==> src/rtl/mux_scan_pkg.sv <==
// Shared types and helpers for the mux_scan channel multiplexer.
//   state_t     : output FSM state (IDLE = no sample held, RUN = sample held)
//   MODE_*      : encodings of the mode input
//   clog2_min1  : select width, never less than one bit
package mux_scan_pkg;

  typedef enum logic {
    IDLE = 1'b0,
    RUN  = 1'b1
  } state_t;

  localparam logic MODE_MANUAL = 1'b0;
  localparam logic MODE_SCAN   = 1'b1;

  function automatic int unsigned clog2_min1(input int unsigned n);
    return (n <= 2) ? 1 : $clog2(n);
  endfunction

endpackage

==> src/rtl/mux_scan_rr_next.sv <==
// Combinational round-robin search: finds the first set bit of mask_i strictly after
// ptr_i, wrapping modulo CHANNELS. ptr_i itself is the last candidate, so a lone
// enabled channel finds itself.
//   mask_i  : per-channel enable mask
//   ptr_i   : current position (must be < CHANNELS)
//   next_o  : index of the next enabled channel (0 when none found)
//   found_o : at least one channel is enabled
module rr_next
  import mux_scan_pkg::*;
#(
  parameter int unsigned CHANNELS = 8,
  parameter int unsigned SEL_BITS = clog2_min1(CHANNELS)
) (
  input  logic [CHANNELS-1:0] mask_i,
  input  logic [SEL_BITS-1:0] ptr_i,
  output logic [SEL_BITS-1:0] next_o,
  output logic                found_o
);

  localparam int N = int'(CHANNELS);

  // rot[k] is the enable of the channel k+1 positions after ptr_i.
  logic [CHANNELS-1:0] rot;
  logic [SEL_BITS-1:0] idx;

  always_comb begin
    rot = '0;
    idx = '0;
    for (int k = 0; k < N; k++) begin
      idx    = SEL_BITS'((int'(ptr_i) + k + 1) % N);
      rot[k] = mask_i[idx];
    end
  end

  // Priority encoder over the rotated mask: lowest k wins, so scan downwards.
  always_comb begin
    next_o = '0;
    for (int k = N - 1; k >= 0; k--) begin
      if (rot[k]) begin
        next_o = SEL_BITS'((int'(ptr_i) + k + 1) % N);
      end
    end
  end

  assign found_o = |rot;

endmodule

==> src/rtl/mux_scan.sv <==
// Registered N-channel multiplexer with manual and scan modes and a valid/ready output.
//   clk, rst_n : clock, asynchronous active-low reset
//   E          : packed channel words, channel i at E[i*INPUT_BITS +: INPUT_BITS]
//   ch_en      : per-channel enable mask
//   mode       : 0 = manual (use sel), 1 = scan enabled channels, DWELL samples each
//   sel        : manual channel select
//   ready      : downstream accepts F this cycle
//   F, ch_out  : registered sample and the channel it came from
//   valid      : F/ch_out hold a sample
module mux_scan
  import mux_scan_pkg::*;
#(
  parameter int unsigned INPUT_BITS = 2,
  parameter int unsigned CHANNELS   = 8,
  parameter int unsigned SEL_BITS   = clog2_min1(CHANNELS),
  parameter int unsigned DWELL      = 4
) (
  input  logic                           clk,
  input  logic                           rst_n,
  input  logic [CHANNELS*INPUT_BITS-1:0] E,
  input  logic [CHANNELS-1:0]            ch_en,
  input  logic                           mode,
  input  logic [SEL_BITS-1:0]            sel,
  input  logic                           ready,
  output logic [INPUT_BITS-1:0]          F,
  output logic [SEL_BITS-1:0]            ch_out,
  output logic                           valid
);

  // Every sel encoding gets a table slot; slots beyond CHANNELS read as disabled/zero,
  // which makes out-of-range manual selects ineligible without a separate compare.
  localparam int unsigned PadW     = 1 << SEL_BITS;
  localparam logic [7:0]  DwellMax = 8'(DWELL);

  logic [PadW-1:0]       en_pad;
  logic [INPUT_BITS-1:0] words [PadW];

  always_comb begin
    en_pad = PadW'(ch_en);
    for (int i = 0; i < int'(PadW); i++) begin
      words[i] = '0;
    end
    for (int i = 0; i < int'(CHANNELS); i++) begin
      words[i] = E[i*INPUT_BITS +: INPUT_BITS];
    end
  end

  state_t                state_q;
  logic [INPUT_BITS-1:0] f_q;
  logic [SEL_BITS-1:0]   ch_q;
  logic [SEL_BITS-1:0]   ptr_q;
  logic [7:0]            dwell_q;
  logic                  scan_q;  // mode seen at the previous load

  logic [SEL_BITS-1:0] rr_idx;
  logic                rr_found;

  rr_next #(
    .CHANNELS (CHANNELS),
    .SEL_BITS (SEL_BITS)
  ) u_rr_next (
    .mask_i  (ch_en),
    .ptr_i   (ptr_q),
    .next_o  (rr_idx),
    .found_o (rr_found)
  );

  logic                load;
  logic                stay;
  logic                elig;
  logic [SEL_BITS-1:0] tgt;

  always_comb begin
    load = (state_q == IDLE) || ready;
    stay = en_pad[ptr_q] && (dwell_q < DwellMax);
    if (mode == MODE_SCAN) begin
      tgt  = stay ? ptr_q : rr_idx;
      elig = rr_found;
    end else begin
      tgt  = sel;
      elig = en_pad[sel];
    end
  end

  always_ff @(posedge clk or negedge rst_n) begin
    if (!rst_n) begin
      state_q <= IDLE;
      f_q     <= '0;
      ch_q    <= '0;
      ptr_q   <= '0;
      dwell_q <= '0;
      scan_q  <= MODE_MANUAL;
    end else if (load) begin
      scan_q <= mode;
      if (elig) begin
        state_q <= RUN;
        f_q     <= words[tgt];
        ch_q    <= tgt;
        if (mode == MODE_SCAN) begin
          ptr_q <= tgt;
          // A fresh dwell starts on entering scan or whenever the search picked the
          // channel, including re-picking a lone enabled channel after its dwell.
          if (stay && (scan_q == MODE_SCAN)) begin
            dwell_q <= dwell_q + 8'd1;
          end else begin
            dwell_q <= 8'd1;
          end
        end
      end else begin
        state_q <= IDLE;
      end
    end
  end

  assign F      = f_q;
  assign ch_out = ch_q;
  assign valid  = (state_q == RUN);

endmodule
==> config.mk <==
export PLATFORM = ihp-sg13g2
export DESIGN_NAME = mux_scan
export DESIGN_NICKNAME = d
export VERILOG_FILES = /design/src/rtl/mux_scan_pkg.sv /design/src/rtl/mux_scan_rr_next.sv /design/src/rtl/mux_scan.sv
export SDC_FILE = /design/constraint.sdc
export NUM_CORES = 1
export LEC_CHECK = 0
export BUFFER_PORTS_ARGS = -buffer_cell sg13g2_buf_2
export CAP_MARGIN = 20
export CELL_PAD_IN_SITES_DETAIL_PLACEMENT = 0
export CELL_PAD_IN_SITES_GLOBAL_PLACEMENT = 2
export CORE_UTILIZATION = 35
export DETAILED_ROUTE_END_ITERATION = 8
export PLACE_DENSITY_LB_ADDON = 0.1
export REMOVE_ABC_BUFFERS = 1
export SLEW_MARGIN = 20
export SYNTH_ARGS = -nofsm -noshare
export SYNTH_HDL_FRONTEND = slang
export SYNTH_SLANG_ARGS = --single-unit
==> constraint.sdc <==
create_clock -name clk -period 4.1 [get_ports clk]
set_input_delay 0.41 -clock clk [delete_from_list [all_inputs] [get_ports clk]]
set_output_delay 0.41 -clock clk [all_outputs]
set_load 0.01 [all_outputs]
==> results of run 1 <==
## worst max-delay path, cell delays in order, from the launching register on
cell      delay [ns]
dfrbpq_1        0.24
buf_1           0.18
buf_1           0.21
mux2_1          0.28
mux4_1          0.26
nand2b_2        0.06
and4_1          0.17
nand3_1         0.09
a22oi_1         0.18
buf_1           0.25
mux2_1          0.21
mux4_1          0.19
mux2_1          0.11
## through the flow
step / cells / total power [mW] / area (µm²) / util, %
global route: 283 / 1.07 / 3760 / 40.2
global placement: 279 / 0.949 / 3710 / 39.7
CTS: 283 / 0.993 / 3760 / 40.2
detailed placement: 279 / 0.936 / 3710 / 39.7
floorplan: 214 / 0.758 / 3170 / -
finish: 283 / 0.994 / 3760 / 40.2
## layout by cell type (no fill, tap or decap), drive strengths merged
cell     n
mux4    12
a21oi   18
nand2   13
nor4     2
mux2    30
a22oi    7
and2     7
nand4    1
nand3b   4
and3     2
nor2b    7
a221oi  10
o21ai   19
nor2    18
dfrbpq  13
buf     68
nand3    7
xnor2    1
or2      3
a21o     8
inv      8
and4     2
or4      2
nor3     9
nand2b  11
or3      1
## path summary, 6_finish.rpt
| check | start | end | slack, ns | depth (start not counted) |
|---|---|---|---|---|
| max | ptr_q[1] | F[1] | 1.55 | 12 |
| min | ch_out[0] | ch_out[0] | 0.30 | 2 |
| max reg2reg | ptr_q[1] | F[1] | 1.55 | 12 |
| min reg2reg | ch_out[0] | ch_out[0] | 0.30 | 2 |
| max in group asynchronous | rst_n | ptr_q[1] | 3.36 | 2 |
| min in group asynchronous | rst_n | valid | 0.45 | 1 |
## kinds of logic after synthesis
group | share of synthesized area (%)
and+or+nand+nor | 23.7
AOI/OAI and AO/OA | 19.0
muxes | 29.0
buffers and inverters | 9.34
DFF | 18.4
xor gates and xnor gates | 0.420
## layout make-up
| class | count | area share, % |
|---|---|---|
| clock buffer | 3 | 1.16 |
| clock inverter | 1 | 0.145 |
| inverter | 7 | 1.06 |
| multi-input combinational | 194 | 66.4 |
| sequential | 13 | 16.9 |
| timing repair buffer | 65 | 14.3 |
## cell usage after synthesis
| library cell | instances |
|---|---|
| buf_8 | 1 |
| a221oi_1 | 10 |
| mux2_2 | 1 |
| or3_1 | 1 |
| nand2b_2 | 1 |
| nor4_1 | 1 |
| xnor2_1 | 1 |
| a21o_1 | 8 |
| buf_1 | 7 |
| mux4_1 | 12 |
| nor3_1 | 9 |
| and4_1 | 2 |
| buf_16 | 1 |
| nand2b_1 | 10 |
| o21ai_1 | 19 |
| nor4_2 | 1 |
| nand2_1 | 13 |
| and2_1 | 7 |
| nand4_1 | 1 |
| inv_2 | 1 |
| or2_1 | 3 |
| mux2_1 | 29 |
| nor2b_1 | 7 |
| buf_2 | 10 |
| or4_1 | 2 |
| nand3_1 | 7 |
| buf_4 | 5 |
| nand3b_1 | 4 |
| and3_1 | 2 |
| dfrbpq_1 | 13 |
| nor2_1 | 18 |
| a21oi_1 | 18 |
| a22oi_1 | 7 |
| inv_1 | 6 |
## metal layers
layer | part of all wire (%) | up-vias
Metal1 | - | 992
Metal2 | 54 | 915
Metal3 | 43 | 41
Metal4 | 2.8 | 0
Metal5 | 0 | -
## flip-flops by register name (all words and copies together), names as in the netlist
name / cells
ptr_q: 3
dwell_q: 3
ch_out: 3
valid: 1
scan_q: 1
F: 2
## power breakdown
group / internal (mW) / switching [mW] / total [mW]
clock: 0.0277 / 0.0271 / 0.0552
combinational: 0.331 / 0.346 / 0.677
sequential: 0.234 / 0.0276 / 0.261
total: 0.593 / 0.401 / 0.994
==> flow_summary.yaml, run 1 <==
status:
  status: "finished clean"
cts:
  cts_hold_buf: 0
  htree_levels: 1
  cts_resized: 0
  clk_latency_ns: 0.17
  cts_tree: "done"
  numClockSinks: 13
  cts.path.max_buffers: 2
  root_buffer: "buf_4"
  numCtsBuffers: 3
  cts_setup_buffers: 0
  path_clk_slew_ns: 0.05
timing:
  layout_setup_ws_ns: 1.55
  slew_headroom_pct: 89.5
  worst_slew_pin_slew_ns: 0.264
  hold_viol: 0
  timing.fmax_mhz: 393
  finalCritPeriodShare_pct: 62.1
  whs_ns: 0.300
  fin_crit_ns: 2.55
  drv_fanout: 0
  setup-violations-final: 0
  slew_viol_final: 0
  finClkSkew_ns: 0.00169
  rsz0062_at_grt: "no"
  fin_setup_tns_ns: 0
die:
  taps: 0
  placementRows: 25
  die_h_um: 134
  die_area_um2: 18100
  fp.dieW_um: 134
  fp.coreArea_um2: 9340
  start_util_pct: 37.0
  io_pins: 37
finish:
  drive_above_1_share_pct: 15.2
  multi_input_area_um2: 2500
  fin_nets: 315
  sequential_cell_area_um2: 637
  syn_to_final_growth_pct: 8.77
  n_antenna_cell: 0
  fillers: 620
synth:
  yosysWarnings: 1
  yosys-top-cells-area: "dfrbpq_1 (18%), mux2_1 (15%), mux4_1 (13%), o21ai_1 (5.0%), a21oi_1 (4.7%)"
  yosysSeqAreaShare_pct: 18.4
  netlist.area_leader.share_pct: 18.4
  avgSynthCellArea_um2: 14.5
  syn_area_um2: 3460
  synthCells: 238
  synth_seq_cells: 13
  yosysTopAreaCell: "dfrbpq_1"
  synth_cell_type_count: 34
setup_path:
  critical_path_class: "reg -> reg"
  crit_fanout: 8
  cp.arrival_ns: 2.61
  critPathRequiredTime_ns: 4.16
  critPathCaptureType: "register"
  cp-start-kind: "register"
placement:
  portBuffers: 36
  hpwl_um: 6890
  place_congestion: 0.465
  place_ws_ns: 1.55
detailed_routing:
  vias: 1948
  drt-initial-drc-count: 114
  drc: 0
  drtPass1Iterations: 4
  wirelength_um: 8410
  wl_metal2_um: 4570
  vias_per_cell: 6.88
  routed-wl-metal4_um: 233
  post_drt_wl_per_cell_um: 29.7
  wl_metal3_um: 3600
  ant_nets: 0
pwr:
  leakagePower_nw: 362
  peakVddDrop_uv: 1460
  power.density_nw_per_um2: 264
grt:
  grt_pass1_vias: 2027
  use_metal4_pct: 0.183
  grt_pass1_wl_um: 13000
  grt_max_degree: 9
  grt_antenna_before_repair: 0
  grt_use_metal3_pct: 9.68
  gr-total-overflow: 0
  grt.metal2_usage_pct: 16.2
  grt.total_usage_pct: 6.32
  grt_most_used_layer: "Metal2"
flow_run:
  cap_viol_max_count: 0
hold_path:
  hold_path.class: "reg -> reg"
(Power assumes the default switching activity.)
==> inputs of run 2 (changes only) <==
Clock period 4.1 ns to 2.4 ns, I/O delays scaled along.
==> run 2 against run 1 <==
Die area unchanged. Count of clock-buffer cells in the layout did not move. Critical path depth rose by 1. Design area up 1.3%. First-iteration DRC count shrank 23%. Clock power grew 66%. Via count up 0.21%. Non-clock buffer count grew 5. Core utilization grew 0.50 points. Final cell count up 1.8%. Register-to-register slack worse by 1.4 ns.
==> flow_summary.yaml, run 2 (synthesis results as in run 1) <==
setup_path:
  cpMaxStageDelayCell: "dfrbpq_1"
  cp-start-kind: "register"
  critical-path-top-delay-family: "buffers and inverters"
  cp.arrival_ns: 2.28
  max_stage_delay_ns: 0.20
  crit_start: "ptr_q[1]"
  critical_path_class: "reg -> reg"
  crit_chain: "buf_4 > buf_1 > buf_1 > mux4_1 > and2_1 > a221oi_1 > a21oi_1 > or2_1 > a22oi_1 > buf_2 > mux2_1 > mux4_1 > mux2_1"
  crit_fanout: 8
  critPathRequiredTime_ns: 2.46
  critPathCaptureType: "register"
  r2r-start: "ptr_q[1]"
  critPathBufInv: 4
hold_path:
  hold_path.class: "in -> async"
pwr:
  combPwrFrac_pct: 68.8
  leakagePower_nw: 359
  power_frac_clock_pct: 5.3
  power_frac_seq_pct: 25.9
  peakVddDrop_uv: 2670
  power.density_nw_per_um2: 451
  p_int_mw: 1.03
  power.switching_uw: 688
  switching_share_pct: 40.1
timing:
  finClkSkew_ns: 0.00156
  setup-violations-final: 0
  whs_ns: 0.290
  fin_setup_tns_ns: 0
  worst_slew_pin_slew_ns: 0.275
  timing.fmax_mhz: 450
  rsz0062_at_grt: "no"
  drv_fanout: 0
  slew_headroom_pct: 89.0
  finalCritPeriodShare_pct: 92.5
  fin_crit_ns: 2.22
  slew_viol_final: 0
  hold_viol: 0
grt:
  grt_antenna_before_repair: 0
  grt.total_usage_pct: 6.57
  grt_pass1_wl_um: 13600
  gr-total-overflow: 0
  grt_pass1_vias: 2062
  grt_max_degree: 9
finish:
  final_cell_mix: "buf_2 (38), buf_1 (31), mux2_1 (29)"
  drive_above_1_share_pct: 16.0
  n_antenna_cell: 0
  fillers: 624
  fin_nets: 320
  finalInstanceArea_um2: 3810
  final_common_cell: "buf_2"
  syn_to_final_growth_pct: 10.1
cts:
  htree_levels: 1
  numCtsBuffers: 3
  cts.path.max_buffers: 2
  path_clk_slew_ns: 0.05
  cts_setup_buffers: 0
  numClockSinks: 13
  cts_tree: "done"
  clk_latency_ns: 0.17
  root_buffer: "buf_4"
die:
  placementRows: 25
  start_util_pct: 37.0
  die_h_um: 134
  fp.dieW_um: 134
  io_pins: 37
  fp.coreArea_um2: 9340
  die_area_um2: 18100
  taps: 0
placement:
  dpl_cell_area_um2: 3760
  place_congestion: 0.458
  hpwl_um: 7080
  portBuffers: 36
detailed_routing:
  drc: 0
  wirelength_um: 8620
  wl_metal3_um: 3770
  wl_metal2_um: 4640
  vias: 1952
  ant_nets: 0
  vias_per_cell: 6.78
  drt-initial-drc-count: 88
  routed-wl-metal4_um: 217
  post_drt_wl_per_cell_um: 29.9
  drtPass1Iterations: 4
status:
  status: "finished clean"
flow_run:
  cap_viol_max_count: 0
[run 2: timing repair]
item	CTS	global route
gates resized for setup	0	1
hold buffers	0	0
endpoints found under the setup margin	0	2
[run 2: path summary, 6_finish.rpt]
path / slack [ns] / to / depth (start not counted)
hold reg to reg: 0.29 / ch_out[0] / 2
setup reg to reg: 0.18 / F[1] / 13
max in group asynchronous: 1.81 / valid / 2
hold / removal: 0.29 / dwell_q[1] / 1
min in group clk: 0.29 / ch_out[0] / 2
setup / recovery: 0.18 / F[1] / 13
[run 2: metal layers]
layer | GRT usage [%] | share of wire (%) | vias to the layer above
Metal1 | - | - | 1008
Metal2 | 16.6 | 54 | 917
Metal3 | 10.4 | 44 | 27
Metal4 | 0 | 2.5 | 0
Metal5 | 0 | 0 | -
[run 2: power by group through the flow]
stage	clock network (mW)	registers [mW]	logic [mW]
floorplan	0	0.519	0.775
global placement	0	0.450	1.19
detailed placement	0	0.450	1.17
CTS	0.0945	0.445	1.18
global route	0.100	0.454	1.29
finish	0.0914	0.444	1.18
[run 2: area by class of cell]
class                      instances  area (µm²)  share of cell area (%)
inverter                           7        39.9                    1.05
multi-input combinational        194        2500                    65.6
clock buffer                       3        43.5                    1.14
clock inverter                     1        5.44                   0.143
timing repair buffer              70         584                    15.3
sequential                        13         637                    16.7
[run 2: stage by stage]
stage | worst slack (ns) | std cells | utilization (%) | power (mW)
after floorplan | 0.00128 | 214 | - | 1.29
after global placement | 0.170 | 284 | 40.2 | 1.64
after CTS | 0.0990 | 288 | 40.7 | 1.72
after detailed placement | 0.116 | 284 | 40.2 | 1.62
final | 0.179 | 288 | 40.7 | 1.72
after global routing | 0.00250 | 288 | 40.7 | 1.85
==> inputs of run 3 (changes only) <==
Settings changed: CORE_UTILIZATION 35 to 37, SLEW_MARGIN 20 to default.
==> run 3 against run 2 <==
Power barely moved. Register-to-register slack improved by 0.04 ns. Critical path depth fell by 1. Critical endpoint is now F[0]. Non-clock buffer count did not move. Hold slack got worse by 0.0078 ns. Combinational power barely moved. Core utilization rose by 1.4 points.
==> flow_summary.yaml, run 3 (synthesis results as in run 1) <==
status:
  status: "finished clean"
grt:
  grt_antenna_before_repair: 0
  grt_pass1_wl_um: 13300
  grt_max_degree: 9
  grt_pass1_vias: 2033
  gr-total-overflow: 0
  grt.total_usage_pct: 6.65
placement:
  dp_cells: 284
  portBuffers: 36
  place_congestion: 0.527
  hpwl_um: 6910
  dpl_cell_area_um2: 3770
timing:
  whs_ns: 0.282
  drv_fanout: 0
  slew_headroom_pct: 87.7
  worst_slew_pin_slew_ns: 0.309
  finClkSkew_ns: 0.00175
  rsz0062_at_grt: "no"
  hold_viol: 0
  fin_setup_tns_ns: 0
  timing.fmax_mhz: 459
  setup-violations-final: 0
  slew_viol_final: 0
  fin_crit_ns: 2.18
  finalCritPeriodShare_pct: 90.7
die:
  die_h_um: 132
  taps: 0
  die_area_um2: 17300
  placementRows: 25
  fp.coreArea_um2: 9070
  start_util_pct: 38.1
  fp.dieW_um: 132
  io_pins: 37
detailed_routing:
  vias_per_cell: 6.94
  ant_nets: 0
  drtPass1Iterations: 4
  vias: 1998
  drc: 0
  post_drt_wl_per_cell_um: 29.4
  wirelength_um: 8470
  drt-initial-drc-count: 137
cts:
  cts.path.max_buffers: 2
  numCtsBuffers: 3
  cts_setup_buffers: 0
  numClockSinks: 13
  cts_tree: "done"
  htree_levels: 1
  root_buffer: "buf_4"
  cts_resized: 0
  path_clk_slew_ns: 0.05
  clk_latency_ns: 0.18
  cts_hold_buf: 0
finish:
  fin_nets: 320
  finalInstanceArea_um2: 3820
  n_antenna_cell: 0
  syn_to_final_growth_pct: 10.5
  instances_no_fill: 288
  fillers: 598
  drive_above_1_share_pct: 16.7
  multi_input_area_um2: 2500
  sequential_cell_area_um2: 637
  final_common_cell: "buf_2"
  final_cell_mix: "buf_2 (40), mux2_1 (29), buf_1 (29)"
pwr:
  power.density_nw_per_um2: 450
  leakagePower_nw: 342
  peakVddDrop_uv: 2200
hold_path:
  hold_path.class: "in -> async"
setup_path:
  critPathCaptureType: "register"
  critical_path_class: "reg -> reg"
  critPathRequiredTime_ns: 2.46
  cp.arrival_ns: 2.24
  cp-start-kind: "register"
  crit_fanout: 8
flow_run:
  cap_viol_max_count: 0
==> run 3: changes by cell type in the layout (fill, tap and decap cells not counted) <==
cell / delta
buf_4: -1
buf_2: +2
buf_8: +1
buf_1: -2
==> run 3: critical path, stage by stage (launching register included) <==
cell	delay (ns)
dfrbpq_1	0.26
buf_8	0.12
buf_1	0.13
mux2_1	0.17
mux2_1	0.20
nand2b_1	0.10
and4_1	0.18
nand3_1	0.09
a22oi_1	0.15
buf_2	0.18
mux2_1	0.18
mux4_1	0.19
mux2_1	0.11
==> run 3: power by group <==
part / internal [mW] / switching, mW / total, mW
clock: 0.0474 / 0.0462 / 0.0939
sequential: 0.399 / 0.0519 / 0.451
combinational: 0.591 / 0.581 / 1.17
total: 1.04 / 0.679 / 1.72
==> run 3: cell type report <==
class | instances | share of cell area [%]
multi-input cells | 194 | 65.4
inverters | 7 | 1.05
flip-flops and latches | 13 | 16.7
repair buffers | 70 | 15.6
clock buffers | 3 | 1.14
clock inverters | 1 | 0.143
==> run 3: metrics by stage <==
| stage | worst slack, ns | utilization [%] | total power, mW |
|---|---|---|---|
| 3_3_place_gp | 0.273 | 41.6 | 1.65 |
| 6_report | 0.223 | 42.1 | 1.72 |
| 4_1_cts | 0.213 | 42.1 | 1.72 |
| 3_5_place_dp | 0.231 | 41.6 | 1.62 |
| 5_1_grt | 0.0551 | 42.1 | 1.85 |
| 2_1_floorplan | 0.00128 | - | 1.29 |
==> run 3: worst paths after layout <==
check	start	endpoint	slack (ns)	cells past startpoint
max	ptr_q[1]	F[0]	0.22	12
min	rst_n	dwell_q[2]	0.28	1
max reg2reg	ptr_q[1]	F[0]	0.22	12
min reg2reg	ch_out[0]	ch_out[0]	0.28	2
max in group asynchronous	rst_n	ch_out[0]	1.82	2
min in group clk	ch_out[0]	ch_out[0]	0.28	2
==> run 3: routing by layer <==
metal   wire, µm  global-route usage [%]
Metal2      4350                    17.0
Metal3      3790                    10.3
Metal4       334                   0.163
Metal5         0                       0
